===== config.mk =====
export PLATFORM = asap7
export DESIGN_NAME = uart_transceiver
export DESIGN_NICKNAME = d
export VERILOG_FILES = /design/src/rtl/uart_transceiver.sv
export SDC_FILE = /design/constraint.sdc
export NUM_CORES = 1
export LEC_CHECK = 0
export BUFFER_PORTS_ARGS = -buffer_cell BUFx2_ASAP7_75t_R
export CORE_MARGIN = 2
export CORE_UTILIZATION = 45
export CORNER = BC
export DETAILED_ROUTE_END_ITERATION = 6
export SYNTH_ARGS = -nofsm -noshare
export SYNTH_HDL_FRONTEND = slang
export SYNTH_SLANG_ARGS = --single-unit

===== constraint.sdc =====
# times in ps, capacitances in fF
create_clock -name clk -period 350 [get_ports clk]
set_clock_uncertainty 10 [all_clocks]
set_input_delay 35 -clock clk [delete_from_list [all_inputs] [get_ports clk]]
set_output_delay 35 -clock clk [all_outputs]
set_load 2 [all_outputs]

===== src/rtl/uart_transceiver.sv =====
// Full-duplex UART: single-entry valid/ready TX and a FIFO-buffered RX path.
// Optional even parity in both directions when UART_PARITY_EN is defined.
module uart_transceiver #(
    parameter int CLK_FREQ_HZ   = 100_000_000,
    parameter int BAUD_RATE     = 115_200,
    parameter int DATA_WIDTH    = 8,
    parameter int RX_FIFO_DEPTH = 16
) (
    input  logic                  clk,
    input  logic                  rst,
    input  logic                  rx,
    output logic                  tx,
    input  logic [DATA_WIDTH-1:0] tx_data,
    input  logic                  tx_valid,
    output logic                  tx_ready,
    output logic [DATA_WIDTH-1:0] rx_data,
    output logic                  rx_valid,
    input  logic                  rx_ready,
    output logic                  rx_overflow,
    output logic                  rx_frame_err
);
    localparam int CLKS_PER_BIT = (CLK_FREQ_HZ + BAUD_RATE / 2) / BAUD_RATE;
    localparam int CNT_W = $clog2(CLKS_PER_BIT);
    localparam int IDX_W = $clog2(DATA_WIDTH);
    localparam int AW    = $clog2(RX_FIFO_DEPTH);
    localparam logic [CNT_W-1:0] BIT_END  = CNT_W'(CLKS_PER_BIT - 1);
    localparam logic [CNT_W-1:0] HALF_END = CNT_W'(CLKS_PER_BIT / 2 - 1);
    localparam logic [IDX_W-1:0] LAST_IDX = IDX_W'(DATA_WIDTH - 1);

    typedef enum logic [2:0] {
        S_IDLE,
        S_START,
        S_DATA,
`ifdef UART_PARITY_EN
        S_PARITY,
`endif
        S_STOP
    } state_t;

`ifdef UART_PARITY_EN
    function automatic logic even_parity(input logic [DATA_WIDTH-1:0] d);
        return ^d;
    endfunction
`endif

    // Transmitter
    state_t                tx_state, tx_state_n;
    logic [CNT_W-1:0]      tx_cnt;
    logic [IDX_W-1:0]      tx_idx;
    logic [DATA_WIDTH-1:0] tx_shreg;
    logic                  tx_q;
    logic                  tx_bit_done;
    logic                  tx_last_fill;
`ifdef UART_PARITY_EN
    logic                  tx_par;
    assign tx_last_fill = tx_par;
`else
    assign tx_last_fill = 1'b1;
`endif

    assign tx          = tx_q;
    assign tx_ready    = (tx_state == S_IDLE);
    assign tx_bit_done = (tx_cnt == BIT_END);

    always_comb begin
        tx_state_n = tx_state;
        case (tx_state)
            S_IDLE:   if (tx_valid) tx_state_n = S_START;
            S_START:  if (tx_bit_done) tx_state_n = S_DATA;
`ifdef UART_PARITY_EN
            S_DATA:   if (tx_bit_done && tx_idx == LAST_IDX) tx_state_n = S_PARITY;
            S_PARITY: if (tx_bit_done) tx_state_n = S_STOP;
`else
            S_DATA:   if (tx_bit_done && tx_idx == LAST_IDX) tx_state_n = S_STOP;
`endif
            S_STOP:   if (tx_bit_done) tx_state_n = S_IDLE;
            default:  tx_state_n = S_IDLE;
        endcase
    end

    always_ff @(posedge clk or posedge rst) begin
        if (rst) tx_state <= S_IDLE;
        else     tx_state <= tx_state_n;
    end

    always_ff @(posedge clk or posedge rst) begin
        if (rst) begin
            tx_cnt <= '0;
            tx_idx <= '0;
            tx_q   <= 1'b1;
        end else if (tx_state == S_IDLE) begin
            tx_cnt <= '0;
            tx_idx <= '0;
            if (tx_valid) tx_q <= 1'b0;
        end else if (tx_bit_done) begin
            tx_cnt <= '0;
            case (tx_state)
                S_START: tx_q <= tx_shreg[0];
                S_DATA: begin
                    tx_idx <= tx_idx + 1'b1;
                    tx_q   <= (tx_idx == LAST_IDX) ? tx_last_fill : tx_shreg[1];
                end
                default: tx_q <= 1'b1;
            endcase
        end else begin
            tx_cnt <= tx_cnt + 1'b1;
        end
    end

    always_ff @(posedge clk) begin
        if (tx_state == S_IDLE && tx_valid) begin
            tx_shreg <= tx_data;
`ifdef UART_PARITY_EN
            tx_par   <= even_parity(tx_data);
`endif
        end else if (tx_state == S_DATA && tx_bit_done) begin
            tx_shreg <= tx_shreg >> 1;
        end
    end

    // Receiver: synchroniser, then bit-centre sampling FSM
    logic rx_sync_p0, rx_sync_p1, rx_prev;

    always_ff @(posedge clk or posedge rst) begin
        if (rst) begin
            rx_sync_p0 <= 1'b1;
            rx_sync_p1 <= 1'b1;
            rx_prev    <= 1'b1;
        end else begin
            rx_sync_p0 <= rx;
            rx_sync_p1 <= rx_sync_p0;
            rx_prev    <= rx_sync_p1;
        end
    end

    state_t                rx_state, rx_state_n;
    logic [CNT_W-1:0]      rx_cnt;
    logic [IDX_W-1:0]      rx_idx;
    logic [DATA_WIDTH-1:0] rx_shreg;
    logic                  rx_bit_done, stop_sample, frame_ok, push_req, push, pop, full;
    logic [AW:0]           wptr, rptr;
    logic [DATA_WIDTH-1:0] mem [RX_FIFO_DEPTH];
`ifdef UART_PARITY_EN
    logic                  rx_par_err;
    assign frame_ok = rx_sync_p1 && !rx_par_err;
`else
    assign frame_ok = rx_sync_p1;
`endif

    assign rx_bit_done = (rx_state == S_START) ? (rx_cnt == HALF_END) : (rx_cnt == BIT_END);
    assign stop_sample = (rx_state == S_STOP) && rx_bit_done;
    assign push_req    = stop_sample && frame_ok;
    assign rx_valid    = (wptr != rptr);
    assign pop         = rx_valid && rx_ready;
    assign full        = ((wptr ^ rptr) == {1'b1, {AW{1'b0}}});
    // A pop in the same cycle frees the slot, so a full FIFO still accepts the push.
    assign push        = push_req && (!full || pop);
    assign rx_data     = rx_valid ? mem[rptr[AW-1:0]] : '0;

    always_comb begin
        rx_state_n = rx_state;
        case (rx_state)
            S_IDLE:   if (rx_prev && !rx_sync_p1) rx_state_n = S_START;
            S_START:  if (rx_bit_done) rx_state_n = rx_sync_p1 ? S_IDLE : S_DATA;
`ifdef UART_PARITY_EN
            S_DATA:   if (rx_bit_done && rx_idx == LAST_IDX) rx_state_n = S_PARITY;
            S_PARITY: if (rx_bit_done) rx_state_n = S_STOP;
`else
            S_DATA:   if (rx_bit_done && rx_idx == LAST_IDX) rx_state_n = S_STOP;
`endif
            S_STOP:   if (rx_bit_done) rx_state_n = S_IDLE;
            default:  rx_state_n = S_IDLE;
        endcase
    end

    always_ff @(posedge clk or posedge rst) begin
        if (rst) rx_state <= S_IDLE;
        else     rx_state <= rx_state_n;
    end

    always_ff @(posedge clk or posedge rst) begin
        if (rst) begin
            rx_cnt       <= '0;
            rx_idx       <= '0;
            rx_frame_err <= 1'b0;
            rx_overflow  <= 1'b0;
            wptr         <= '0;
            rptr         <= '0;
`ifdef UART_PARITY_EN
            rx_par_err   <= 1'b0;
`endif
        end else begin
            rx_frame_err <= stop_sample && !frame_ok;
            rx_overflow  <= push_req && full && !pop;
            if (rx_state == S_IDLE || rx_bit_done) rx_cnt <= '0;
            else                                   rx_cnt <= rx_cnt + 1'b1;
            if (rx_state == S_IDLE)                    rx_idx <= '0;
            else if (rx_state == S_DATA && rx_bit_done) rx_idx <= rx_idx + 1'b1;
`ifdef UART_PARITY_EN
            if (rx_state == S_PARITY && rx_bit_done)
                rx_par_err <= rx_sync_p1 ^ even_parity(rx_shreg);
`endif
            if (push) wptr <= wptr + 1'b1;
            if (pop)  rptr <= rptr + 1'b1;
        end
    end

    always_ff @(posedge clk) begin
        if (rx_state == S_DATA && rx_bit_done)
            rx_shreg <= {rx_sync_p1, rx_shreg[DATA_WIDTH-1:1]};
        if (push)
            mem[wptr[AW-1:0]] <= rx_shreg;
    end
endmodule


# After elaboration in Yosys (flattened, before gate mapping)

Memory sizes are Yosys's and may differ from the RTL's.
Index checks and enable logic that the tools add are counted.

Reduce and logical (&&, ||, !) cells: 28
Equality and inequality tests: 21
Add/subtract/negate cells: 6
Bitwise operators: 1
Multiplexer cells: 30

Operator list:

| kind                                                                    | number |
|---|---|
| 3-bit 2-to-1 mux                                                        | 13 |
| 10-bit 2-to-1 mux                                                       | 3 |
| 8-bit 2-to-1 mux                                                        | 3 |
| 3-bit case mux with 4 select lines                                      | 2 |
| 10-bit by 1-bit adder with 10-bit output (second input constant)        | 2 |
| 10-bit equality test (second input constant)                            | 2 |
| 2-bit inequality test (second input constant)                           | 8 |
| 1-bit logical AND                                                       | 13 |
| 3-bit by 2-bit equality test with 1-bit output (second input constant)  | 4 |
| 5-bit by 1-bit adder with 5-bit output (second input constant)          | 2 |
| 10-bit by 9-bit equality test with 1-bit output (second input constant) | 1 |
| 4-bit AND reduction                                                     | 2 |
| 2-bit nonzero test                                                      | 4 |
| 1-bit 2-to-1 mux                                                        | 7 |
| 3-bit by 1-bit adder with 3-bit output (second input constant)          | 2 |
| 3-bit by 1-bit equality test with 1-bit output (second input constant)  | 2 |
| 3-bit equality test (second input constant)                             | 2 |
| 3-bit logical NOT                                                       | 2 |
| 5-bit equality test (second input constant)                             | 1 |
| 5-bit inequality test                                                   | 1 |
| 5-bit XOR                                                               | 1 |
| 2-bit AND reduction                                                     | 2 |
| 1-bit logical NOT                                                       | 3 |
| 1-bit logical OR                                                        | 2 |
| other kinds (2)                                                         | 2 |

Word-level logic and storage cells: 103
Output and inout port bits: 13
Bits in registers: 64
Input bits: 13
RAM bits: 128
Memories: 1

Memories:

| memory | depth | bits a word | rd ports | clocked after Yosys merged registers in | write ports | RTL line | text |
|---|---|---|---|---|---|---|---|
| mem    | 16    | 8           | 1        | 0                                       | 1           | 142      | `logic [DATA_WIDTH-1:0] mem [RX_FIFO_DEPTH];` |

# Logic depth before layout (Yosys ltp)

Gate-level depths: netlist of the first run.

Depth in word-level cells: 7
Depth in mapped cells: 9
Depth with buffers taken out: 6

# Worst setup path after synthesis of the first run

Ideal clock, no wire load.

Kind: register -> output
Start point: register rptr[3]
End point: output port rx_data[3]
Buffers on the path: 2
Stages on the path, launching flop included: 9
Arrival time: 213.6 ps
Required time: 305.0 ps
Slack: 91.4 ps
Cells stage by stage: DFFASRHQNx1 > BUFx2 > INVx1 > BUFx2 > NAND2x1 > OA211x2 > OR4x1 > AO21x1 > AND2x2

Cells in the longest elaborated chain, start to end: 2
Elaborated cells between the ends (all ways): 3
Those cells by class: eq/ne (1); mux (1); memory (1)

Ends and longest elaborated chain:

| element                                                                | RTL line | text |
|---|---|---|
| start, declared                                                        | 141      | `logic [AW:0] wptr, rptr;` |
| start signal, assigned                                                 | 204      | `if (pop) rptr <= rptr + 1'b1;` |
| memory read 16 x 8 bit / 5-bit inequality test (equally long branches) | --       |  |
| 8-bit 2-to-1 mux *                                                     | 158      | `assign rx_data = rx_valid ? mem[rptr[AW-1:0]] : '0;` |
| end, declared                                                          | 16       | `output logic [DATA_WIDTH-1:0] rx_data,` |

Mark *: on every way between the ends. The rest lies on a longest branch, timed or not.

# Worst setup path after layout of the first run

Start point: register rptr[1]
End point: output port rx_data[5]

Same word-level chain as after synthesis.

==> metrics.csv, run 1 <==
stage;metric;value;unit
route;wl_m2;1220;µm
yosys;synth_cell_types;35;
setup_path;crit_path_start_kind;register;
setup_path;cpPeakStageDelay;47;ps
die;ios;26;
finish;final_cell_area;150;µm²
pwr;p_sw_share;33.3;%
cts;cts_max_level;4;
setup_path;path_cells;INVx1 -> BUFx3 -> NAND2x1 -> AO33x2 -> OA21x2 -> AO21x1 -> AND2x2 -> BUFx2;
timing;fin_crit_sh;97.6;%
cts;clockBufferDepth;2;
yosys;yosys.area.top_type;DFFHQNx1;
timing;fin_hold_ws;0.928;ps
yosys;netlist.area_leader.share;30.9;%
outcome;status;finished clean;
yosys;synth_cells;995;
job;maxCapViolCount;0;
global_routing;grt_pass1_vias;7873;
worst_hold_path;hp-class;in2async;
cts;cts_tree;done;
timing;max_freq;2.93;GHz
finish;diodes;0;
timing;drv_slew;0;
place;hpwl;1910;µm
route;wl;2790;µm
timing;slew_headroom;40.6;%
yosys;synth-compound-area-share;20.8;%
pwr;power_frac_clock;29.8;%
route;wl_m3;1340;µm
global_routing;grt_overflow_total;0;
setup_path;slowest_stage;DFFASRHQNx1;
cts;cts.sinks;190;
place;placed_cell_area;140;µm²
setup_path;cp_max_fo;32;
timing;hold_viol;0;
place;placed_cells;1151;
setup_path;worst-setup-path-type;reg2out;
global_routing;grt_use_total;7.35;%
pwr;p_int;0.00164;W
global_routing;grt_pass1_wl;4280;µm
yosys;syn_area;136;µm²
yosys;seq_area_frac_synth;43.7;%
finish;stdcell_count;1220;
route;drt_iter0_drc;245;
setup_path;cp.required;305;ps
cts;cts_inserted_buffers;17;
pwr;pwr-share-seq;36.2;%
global_routing;grt_max_degree;33;
yosys;synth_comb_area_leader;simple AND/OR/NAND/NOR gates;
route;ant_nets;0;
cts;clk_latency;66;ps
yosys;synth-seq-cells;190;
setup_path;cp-end-kind;output port;
yosys;yosysWarnings;1;
pwr;p_per_area;16400;nW/µm²
place;numPortBuffers;25;
die;die_w;21.4;µm
finish;drive_above_1_share;35.6;%
die;rows;63;
pwr;power.switching;0.000821;W
yosys;synthXorXnorAreaFrac;2.24;%
yosys;synth_fa_ha_area_share;0;%
pwr;peakVddDrop;0.00496;V
timing;period_needed;342;ps
pwr;p_leak;94.1;nW
route;first_pass_iters;4;
route;wl_per_cell;2.29;µm
yosys;synth.avg_cell_area;0.137;µm²
pwr;p_comb_share;34.0;%
route;vias_per_cell;7.27;
yosys;synth.area.top_cells;DFFHQNx1, DFFASRHQNx1, AOI21x1;
finish;fillers;1456;
route;dr_total_vias;8870;
cts;cts_root_buf;BUFx4;
finish;area_growth;10.4;%
finish;final_core_util;51.0;%
finish;nNetsFinal;1094;
cts;clkTransAtPathRegs;16;ps
route;routed-wl-m4;207;µm
die;core-area;294;µm²
finish;seq_area;59.4;µm²
route;drc;0;
yosys;synth-simple-area-share;27.3;%
die;die_y;21.4;µm
timing;final-setup-viol-count;0;
finish;multiInputGateArea;68.5;µm²
setup_path;crit_buf_inv;3;
place;gp_congestion;0.530;
die;start_util;46.2;%
timing;worstMarginPinSlew;190;ps
setup_path;arrival;297;ps
die;dieArea;457;µm²
setup_path;critPathTopFamily;compound AO/OA/AOI/OAI gates;
-- cell usage after synthesis --
master       count
AND2x2         167
AND3x1          27
AND4x1           5
AND4x2           3
AND5x2           1
AO211x2          1
AO21x1          22
AO221x1          1
AO22x1           1
AO32x1           1
AO33x2          16
AOI21x1        140
AOI221x1         1
BUFx2           42
BUFx3           15
BUFx4            1
BUFx6f           4
DFFASRHQNx1     46
DFFHQNx1       144
INVx1           67
NAND2x1        129
NAND3x1          1
NOR2x1          10
NOR3x1           1
OA211x2         41
OA21x2          14
OAI21x1          6
OR2x2            9
OR3x1           31
OR4x1           21
OR4x2            1
OR5x1            6
TIEHIx1          1
XNOR2x2         14
XOR2x2           5
-- path summary, 6_finish.rpt --
kind | cells after the start | end | slack (ps) | from
hold reg to reg | 1 | frame_ok$_DFF_PP1_ | 22 | rx_sync_p0$_DFF_PP1_
setup / recovery | 8 | rx_data[5] | 8 | rptr[1]$_DFFE_PP0P_
min in group clk | 5 | rx_sync_p0$_DFF_PP1_ | 6 | rx
hold / removal | 2 | rx_cnt[6]$_DFF_PP0_ | 0.9 | rst
setup reg to reg | 7 | mem[3][2]$_DFFE_PP_ | 35 | rptr[1]$_DFFE_PP0P_
max in group asynchronous | 3 | wptr[0]$_DFFE_PP0P_ | 250 | rst
-- power by group through the flow --
stage	clock network (W)	logic, W	registers (W)
2_1_floorplan	0	0.000693	0.000902
3_3_place_gp	0	0.000803	0.000922
3_5_place_dp	0	0.000801	0.000923
4_1_cts	0.000741	0.000813	0.000897
5_1_grt	0.000766	0.000870	0.000894
6_report	0.000734	0.000836	0.000891
-- kinds of logic (layout without fill, tap and decap cells) --
| group | after synthesis | after routing |
|---|---|---|
| other | 1 | 46 |
| xor gates and xnor gates | 19 | 19 |
| AOI/OAI and AO/OA | 244 | 244 |
| and+or+nand+nor | 412 | 412 |
| DFF | 190 | 190 |
| buffers and inverters | 129 | 183 |
-- cell usage in the layout, fill, tap and decap left out, types with 6 or more instances in the layout --
master / synthesis / final
OA21x2: 14 / 14
NAND2x1: 129 / 129
OA211x2: 41 / 41
AO21x1: 22 / 22
OR3x1: 31 / 31
AND3x1: 27 / 27
TIEHIx1: 1 / 46
OR2x2: 9 / 9
AOI21x1: 140 / 140
AND2x2: 167 / 167
BUFx3: 15 / 26
OAI21x1: 6 / 6
BUFx10: 0 / 16
OR5x1: 6 / 6
DFFASRHQNx1: 46 / 46
INVx1: 67 / 66
BUFx2: 42 / 57
AO33x2: 16 / 16
NOR2x1: 10 / 9
DFFHQNx1: 144 / 144
XNOR2x2: 14 / 14
OR4x1: 21 / 21
-- metal layers --
layer	part of all wire, %	global-route usage, %	vias up
M7	0	0	-
M6	0	0	0
M5	0.82	1.16	0
M4	7.4	2.03	21
M3	48	14.3	336
M2	44	18.2	5039
M1	-	-	3474
-- area by class of cell --
type | instances | share of cell area (%)
tie cells | 46 | 1.34
inverters | 67 | 1.96
well taps | 126 | 2.45
flip-flops and latches | 190 | 39.6
clock buffers | 19 | 2.83
repair buffers | 84 | 4.38
clock inverters | 13 | 1.77
multi-input cells | 675 | 45.7
-- registers in the layout (all words and copies together), names as in the netlist, 2 cells and up --
| register | count |
|---|---|
| rx_state | 2 |
| rx_idx | 3 |
| rx_shreg | 8 |
| tx_shreg | 8 |
| wptr | 5 |
| tx_state | 2 |
| tx_cnt | 10 |
| rptr | 5 |
| tx_idx | 3 |
| rx_cnt | 10 |
| mem | 128 |
-- what timing repair did --
action,4_1_cts,5_1_grt
hold buffers,31,1
endpoints found under the setup margin,8,8
endpoints found under the hold margin,13,1
setup buffers,0,5
resized for setup,1,1
-- metrics by stage --
stage	TNS, ps	total power [W]	setup slack (ps)
2_1_floorplan	0	0.00160	91.4
3_3_place_gp	0	0.00173	50.9
3_5_place_dp	0	0.00172	48.2
4_1_cts	0	0.00245	1.49
5_1_grt	-0.121	0.00253	-0.121
6_report	0	0.00246	8.24
(Power assumes the default switching activity.)
==> inputs of run 2 (changes only) <==
Settings changed: HOLD_SLACK_MARGIN set to 12.0.
==> run 2 against run 1 <==
Compared with the run above:
- register-to-register slack barely moved
- global-route usage barely moved
- final cell count rose by 0.98%
- sequential cell count did not move
- critical path depth did not move
- non-clock buffer count rose by 12
==> metrics.csv, run 2 (synthesis gave the netlist of run 1 again) <==
stage;metric;value;unit;change
finish;diodes;0;;unchanged
setup_path;crit_start;rptr[1]$_DFFE_PP0P_;;unchanged
cts;cts_root_buf;BUFx4;;unchanged
setup_path;rr_endpoint;mem[3][2]$_DFFE_PP_;;unchanged
setup_path;r2r_cells;7;;unchanged
global_routing;grt_use_total;7.40;%;was 7.35%
route;wl_m3;1350;µm;was 1340 µm
setup_path;worstSetupEndpoint;rx_data[5];;unchanged
timing;fin_ws;11.1;ps;was 8.24 ps
setup_path;worst-setup-path-type;reg2out;;unchanged
die;ios;26;;unchanged
route;drt_iter0_drc;266;;was 245
route;first_pass_iters;3;;was 4
setup_path;r2r_start;rptr[1]$_DFFE_PP0P_;;unchanged
route;wl_m2;1220;µm;about the same
setup_path;slowest_stage;DFFASRHQNx1;;unchanged
pwr;power_frac_clock;29.8;%;about the same
cts;cts_inserted_buffers;17;;unchanged
setup_path;cp.required;305;ps;about the same
cts;cts.sinks;190;;unchanged
route;ant_nets;0;;unchanged
pwr;pwr-share-seq;36.1;%;was 36.2%
setup_path;cpPeakStageDelay;47;ps;about the same
die;start_util;46.2;%;unchanged
timing;slew_headroom;40.9;%;was 40.6%
job;maxCapViolCount;0;;unchanged
place;hpwl;1910;µm;unchanged
route;drc;0;;unchanged
timing;max_freq;2.95;GHz;was 2.93 GHz
setup_path;cp-end-kind;output port;;unchanged
timing;fin_crit_sh;96.8;%;was 97.6%
cts;cts_tree;done;;unchanged
setup_path;r2r_slack;35;ps;about the same
setup_path;crit_path_start_kind;register;;unchanged
pwr;p_comb_share;34.1;%;was 34.0%
pwr;power.switching;0.000822;W;was 0.000821 W
route;routed-wl-m4;213;µm;was 207 µm
outcome;status;finished clean;;unchanged
finish;nNetsFinal;1106;;was 1,094
pwr;p_per_area;16300;nW/µm²;was 16,400 nW/µm²
global_routing;grt_max_degree;33;;unchanged
route;vias_per_cell;7.27;;about the same
route;dr_total_vias;8961;;was 8,870
setup_path;cp_max_fo;32;;unchanged
setup_path;arrival;294;ps;was 297 ps
place;gp_congestion;0.530;;unchanged
setup_path;path_cells;INVx1 -> BUFx3 -> NAND2x1 -> AO33x2 -> OA21x2 -> AO21x1 -> AND2x2 -> BUFx2;;unchanged
place;numPortBuffers;25;;unchanged
die;rows;63;;unchanged
die;dieArea;457;µm²;unchanged
global_routing;grt_overflow_total;0;;unchanged
finish;largest_register_ffs;128;;unchanged
route;wl_per_cell;2.28;µm;was 2.29 µm
cts;cts_max_level;4;;unchanged
die;die_w;21.4;µm;unchanged
place;dp_slack;48.2;ps;unchanged
route;wl;2810;µm;was 2790 µm
setup_path;crit_buf_inv;3;;unchanged
cts;clkTransAtPathRegs;16;ps;about the same
global_routing;grt_pass1_vias;7956;;was 7,873
setup_path;crit_cells;8;;unchanged
finish;drive_above_1_share;36.3;%;was 35.6%
cts;clk_latency;66;ps;about the same
worst_hold_path;hp-class;in2async;;unchanged
pwr;finalPower;0.00247;W;was 0.00246 W
timing;period_needed;339;ps;was 342 ps
pwr;p_int;0.00164;W;about the same
timing;fin_hold_ws;13.6;ps;was 0.928 ps
die;die_y;21.4;µm;unchanged
timing;hold_viol;0;;unchanged
finish;area_growth;11.0;%;was 10.4%
pwr;peakVddDrop;0.00496;V;about the same
pwr;p_sw_share;33.3;%;about the same
timing;final-setup-viol-count;0;;unchanged
setup_path;critPathTopFamily;buffers and inverters;;was compound AO/OA/AOI/OAI gates
route;highest_layer;M5;;unchanged
finish;layout_commonest_cell;AND2x2;;unchanged
pwr;p_leak;94.6;nW;was 94.1 nW
die;core-area;294;µm²;unchanged
global_routing;grt_pass1_wl;4310;µm;was 4280 µm
finish;mostFrequentLayoutCells;AND2x2, DFFHQNx1, AOI21x1;;unchanged
timing;worstMarginPinSlew;189;ps;was 190 ps
cts;clockBufferDepth;2;;unchanged
timing;drv_slew;0;;unchanged
-- run 2: through the flow --
| step | cells | utilization (%) | area [µm²] | setup TNS, ps |
|---|---|---|---|---|
| floorplan | 1040 | - | 138 | 0 |
| global placement | 1151 | 47.7 | 140 | 0 |
| detailed placement | 1151 | 47.7 | 140 | 0 |
| CTS | 1226 | 51.1 | 150 | 0 |
| global route | 1232 | 51.3 | 151 | -0.121 |
| finish | 1232 | 51.3 | 151 | 0 |
-- run 2: worst register-to-register path, stage by stage (launching register included) --
cell         delay [ps]
DFFASRHQNx1          46
BUFx3                33
XNOR2x2              41
AND4x2               31
AO211x2              45
NOR2x1               35
AND3x1               43
AOI21x1              16
-- run 2: timing repair --
item / 4_1_cts / 5_1_grt
endpoints found under the setup margin: 8 / 8
hold endpoints to repair: 33 / 1
setup buffers: 0 / 5
gates resized for setup: 1 / 1
hold buffers: 43 / 1
pin swaps: 0 / 0
-- run 2: how the worst min path moves through the flow --
| stage | end | slack, ps | cells past startpoint |
|---|---|---|---|
| 6_report | rx_cnt[6]$_DFF_PP0_ | 14 | 3 |
| 2_1_floorplan | rx_sync_p0$_DFF_PP1_ | 15 | 0 |
| 3_5_place_dp | frame_ok$_DFF_PP1_ | 23 | 1 |
| 4_1_cts | tx_state[0]$_DFFE_PP0P_ | 13 | 5 |
| 3_3_place_gp | frame_ok$_DFF_PP1_ | 21 | 1 |
| 5_1_grt | rx_sync_p0$_DFF_PP1_ | 15 | 6 |
-- run 2: layer usage --
layer	GRT usage [%]	vias up
M1	-	3498
M2	18.3	5080
M3	14.4	361
M4	2.06	22
M5	1.16	0
M6	0	0
M7	0	-
-- run 2: power by group through the flow --
stage / combinational [W] / sequential (W) / clock [W]
final: 0.000840 / 0.000891 / 0.000735
after global routing: 0.000875 / 0.000894 / 0.000766
after CTS: 0.000817 / 0.000897 / 0.000741
after detailed placement: 0.000801 / 0.000923 / 0
after global placement: 0.000803 / 0.000922 / 0
after floorplan: 0.000693 / 0.000902 / 0
-- run 2: area by class of cell --
type                            count  area (µm²)
Tap cell                          126        3.67
Sequential cell                   190        59.4
Timing Repair Buffer               96        7.45
Tie cell                           46        2.01
Clock inverter                     13        2.65
Clock buffer                       19        4.24
Fill cell                        1457         143
Inverter                           67        2.95
Multi-Input combinational cell    675        68.5
==> inputs of run 3 (changes only) <==
Settings changed: CORE_UTILIZATION 45 to 62, PLACE_DENSITY set to 0.81.
==> run 3 against run 2 <==
Compared with the run above:
- maximum frequency shrank 0.77%
- worst hold slack improved by 1.8 ps
- power is 4.2% lower
- non-clock buffer count down 9
- first-iteration DRC count decreased by 16%
- sequential cell count stayed put
- final cell count is 2.2% lower
- sequential power up 0.9%
==> metrics.csv, run 3 (synthesis gave the netlist of run 1 again) <==
stage;metric;value;unit;change
place;gp_congestion;0.584;;was 0.530
global_routing;grt_util_m4;2.40;%;was 2.06%
cts;cts.sinks;190;;unchanged
timing;slew_headroom;44.6;%;was 40.9%
timing;max_freq;2.93;GHz;was 2.95 GHz
global_routing;grt_max_degree;37;;was 33
die;ios;26;;unchanged
die;start_util;63.2;%;was 46.2%
finish;area_growth;8.98;%;was 11.0%
route;wl_per_cell;2.24;µm;was 2.28 µm
route;ant_nets;0;;unchanged
job;maxCapViolCount;0;;unchanged
setup_path;crit_buf_inv;3;;unchanged
global_routing;grt_pass1_vias;8109;;was 7,956
timing;final-setup-viol-count;0;;unchanged
setup_path;r2r_cells;6;;was 7
finish;mostFrequentLayoutCells;AND2x2, DFFHQNx1, AOI21x1;;unchanged
setup_path;path_cells;INVx1 -> BUFx4 -> NAND2x1 -> AO33x2 -> OA21x2 -> AO21x1 -> AND2x2 -> BUFx2;;was INVx1 -> BUFx3 -> NAND2x1 -> AO33x2 -> OA21x2 -> AO21x1 -> AND2x2 -> BUFx2
setup_path;arrival;297;ps;was 294 ps
timing;rsz0062_at_grt;false;;
finish;nNetsFinal;1097;;was 1,106
finish;fillers;1073;;was 1,457
setup_path;crit_path_start_kind;register;;unchanged
route;dr_total_vias;9040;;was 8,961
setup_path;cpPeakStageDelay;55;ps;was 47 ps
finish;drive_above_1_share;35.8;%;was 36.3%
route;drt_iter0_drc;223;;was 266
worst_hold_path;hp-class;in2reg;;was in2async
route;vias_per_cell;7.50;;was 7.27
global_routing;m2_usage;22.1;%;was 18.3%
setup_path;cp.required;305;ps;about the same
timing;worstMarginPinSlew;177;ps;was 189 ps
cts;clockBufferDepth;2;;unchanged
cts;cts_root_buf;BUFx4;;unchanged
finish;layout_commonest_cell;AND2x2;;unchanged
global_routing;grt_pass1_wl;4220;µm;was 4310 µm
setup_path;worst-setup-path-type;reg2out;;unchanged
global_routing;gr-max-usage-layer;M2;;unchanged
route;drc;0;;unchanged
timing;period_needed;342;ps;was 339 ps
timing;drv_slew;0;;unchanged
timing;hold_viol;0;;unchanged
die;core-area;215;µm²;was 294 µm²
finish;largest_register_ffs;128;;unchanged
pwr;peakVddDrop;0.00772;V;was 0.00496 V
timing;fin_hold_ws;15.4;ps;was 13.6 ps
setup_path;crit_cells;8;;unchanged
finish;diodes;0;;unchanged
worst_hold_path;holdPathStages;5;;
timing;timing.setup.tns;0;ps;unchanged
pwr;p_leak;93.3;nW;was 94.6 nW
cts;clkTransAtPathRegs;14;ps;was 16 ps
route;first_pass_iters;5;;was 3
die;dieArea;354;µm²;was 457 µm²
cts;cts_inserted_buffers;17;;unchanged
finish;multiInputGateArea;68.5;µm²;unchanged
pwr;p_per_area;15900;nW/µm²;was 16,300 nW/µm²
global_routing;use_m3;19.4;%;was 14.4%
outcome;status;finished clean;;unchanged
timing;fin_crit_sh;97.6;%;was 96.8%
cts;clk_latency;66;ps;about the same
die;die_y;18.8;µm;was 21.4 µm
place;hpwl;1790;µm;was 1910 µm
route;wl;2700;µm;was 2810 µm
place;numPortBuffers;25;;unchanged
global_routing;grt_overflow_total;0;;unchanged
die;die_w;18.8;µm;was 21.4 µm
setup_path;cp-end-kind;output port;;unchanged
global_routing;grt_use_total;9.38;%;was 7.40%
finish;seq_area;59.4;µm²;unchanged
cts;cts_tree;done;;unchanged
setup_path;cp_max_fo;32;;unchanged
setup_path;slowest_stage;DFFASRHQNx1;;unchanged
setup_path;critPathTopFamily;buffers and inverters;;unchanged
cts;cts_max_level;4;;unchanged
die;rows;54;;was 63
## run 3: final timing paths
path | start | end | slack, ps
min | rx_ready | rx_overflow$_DFF_PP0_ | 15
min reg2reg | rx_shreg[4]$_DFFE_PP_ | rx_shreg[3]$_DFFE_PP_ | 25
max | rptr[1]$_DFFE_PP0P_ | rx_data[4] | 8
min in group asynchronous | rst | tx_state[1]$_DFFE_PP0P_ | 17
max reg2reg | rptr[0]$_DFFE_PP0P_ | mem[3][7]$_DFFE_PP_ | 49
max in group asynchronous | rst | rptr[2]$_DFFE_PP0P_ | 232
## run 3: repair_timing
action / 4_1_cts / 5_1_grt
setup endpoints to repair: 0 / 8
setup buffers: 0 / 0
resized for setup: 0 / 9
hold buffers: 42 / 0
endpoints found under the hold margin: 35 / 0
## run 3: worst reg2reg max path, stage by stage, from the launching register on
cell and delay, ps:
DFFASRHQNx1 74, XNOR2x2 31, AND4x2 33, AO211x2 45, NOR2x1 36, AND3x1 42
AOI21x1 17
## run 3: report_power, final
part	switching (W)	internal [W]	total, W
clock	0.000333	0.000313	0.000646
combinational	0.000397	0.000419	0.000817
sequential	0.0000628	0.000836	0.000899
## run 3: final cells by class
| type | instances | share of cell area, % |
|---|---|---|
| well taps | 108 | 2.13 |
| tie cells | 46 | 1.36 |
| clock buffers | 19 | 2.44 |
| repair buffers | 87 | 4.59 |
| inverters | 67 | 1.99 |
| multi-input cells | 675 | 46.2 |
| clock inverters | 13 | 1.12 |
| flip-flops and latches | 190 | 40.1 |
## run 3: stage by stage
step	total power [W]	instances	util (%)	instance area (µm²)	setup slack, ps
5_1_grt	0.00242	1205	68.9	148	0.553
2_1_floorplan	0.00160	1040	-	138	91.4
3_3_place_gp	0.00171	1131	64.9	140	64.8
4_1_cts	0.00235	1205	68.8	148	1.43
6_report	0.00236	1205	68.9	148	8.48
3_5_place_dp	0.00171	1131	64.9	140	59.8
## run 3: per-layer routing
layer | share of wire [%] | routed length (µm)
M5 | 1.4 | 38
M3 | 51 | 1380
M7 | 0 | 0
M6 | 0 | 0
M2 | 37 | 1010
M4 | 10 | 271
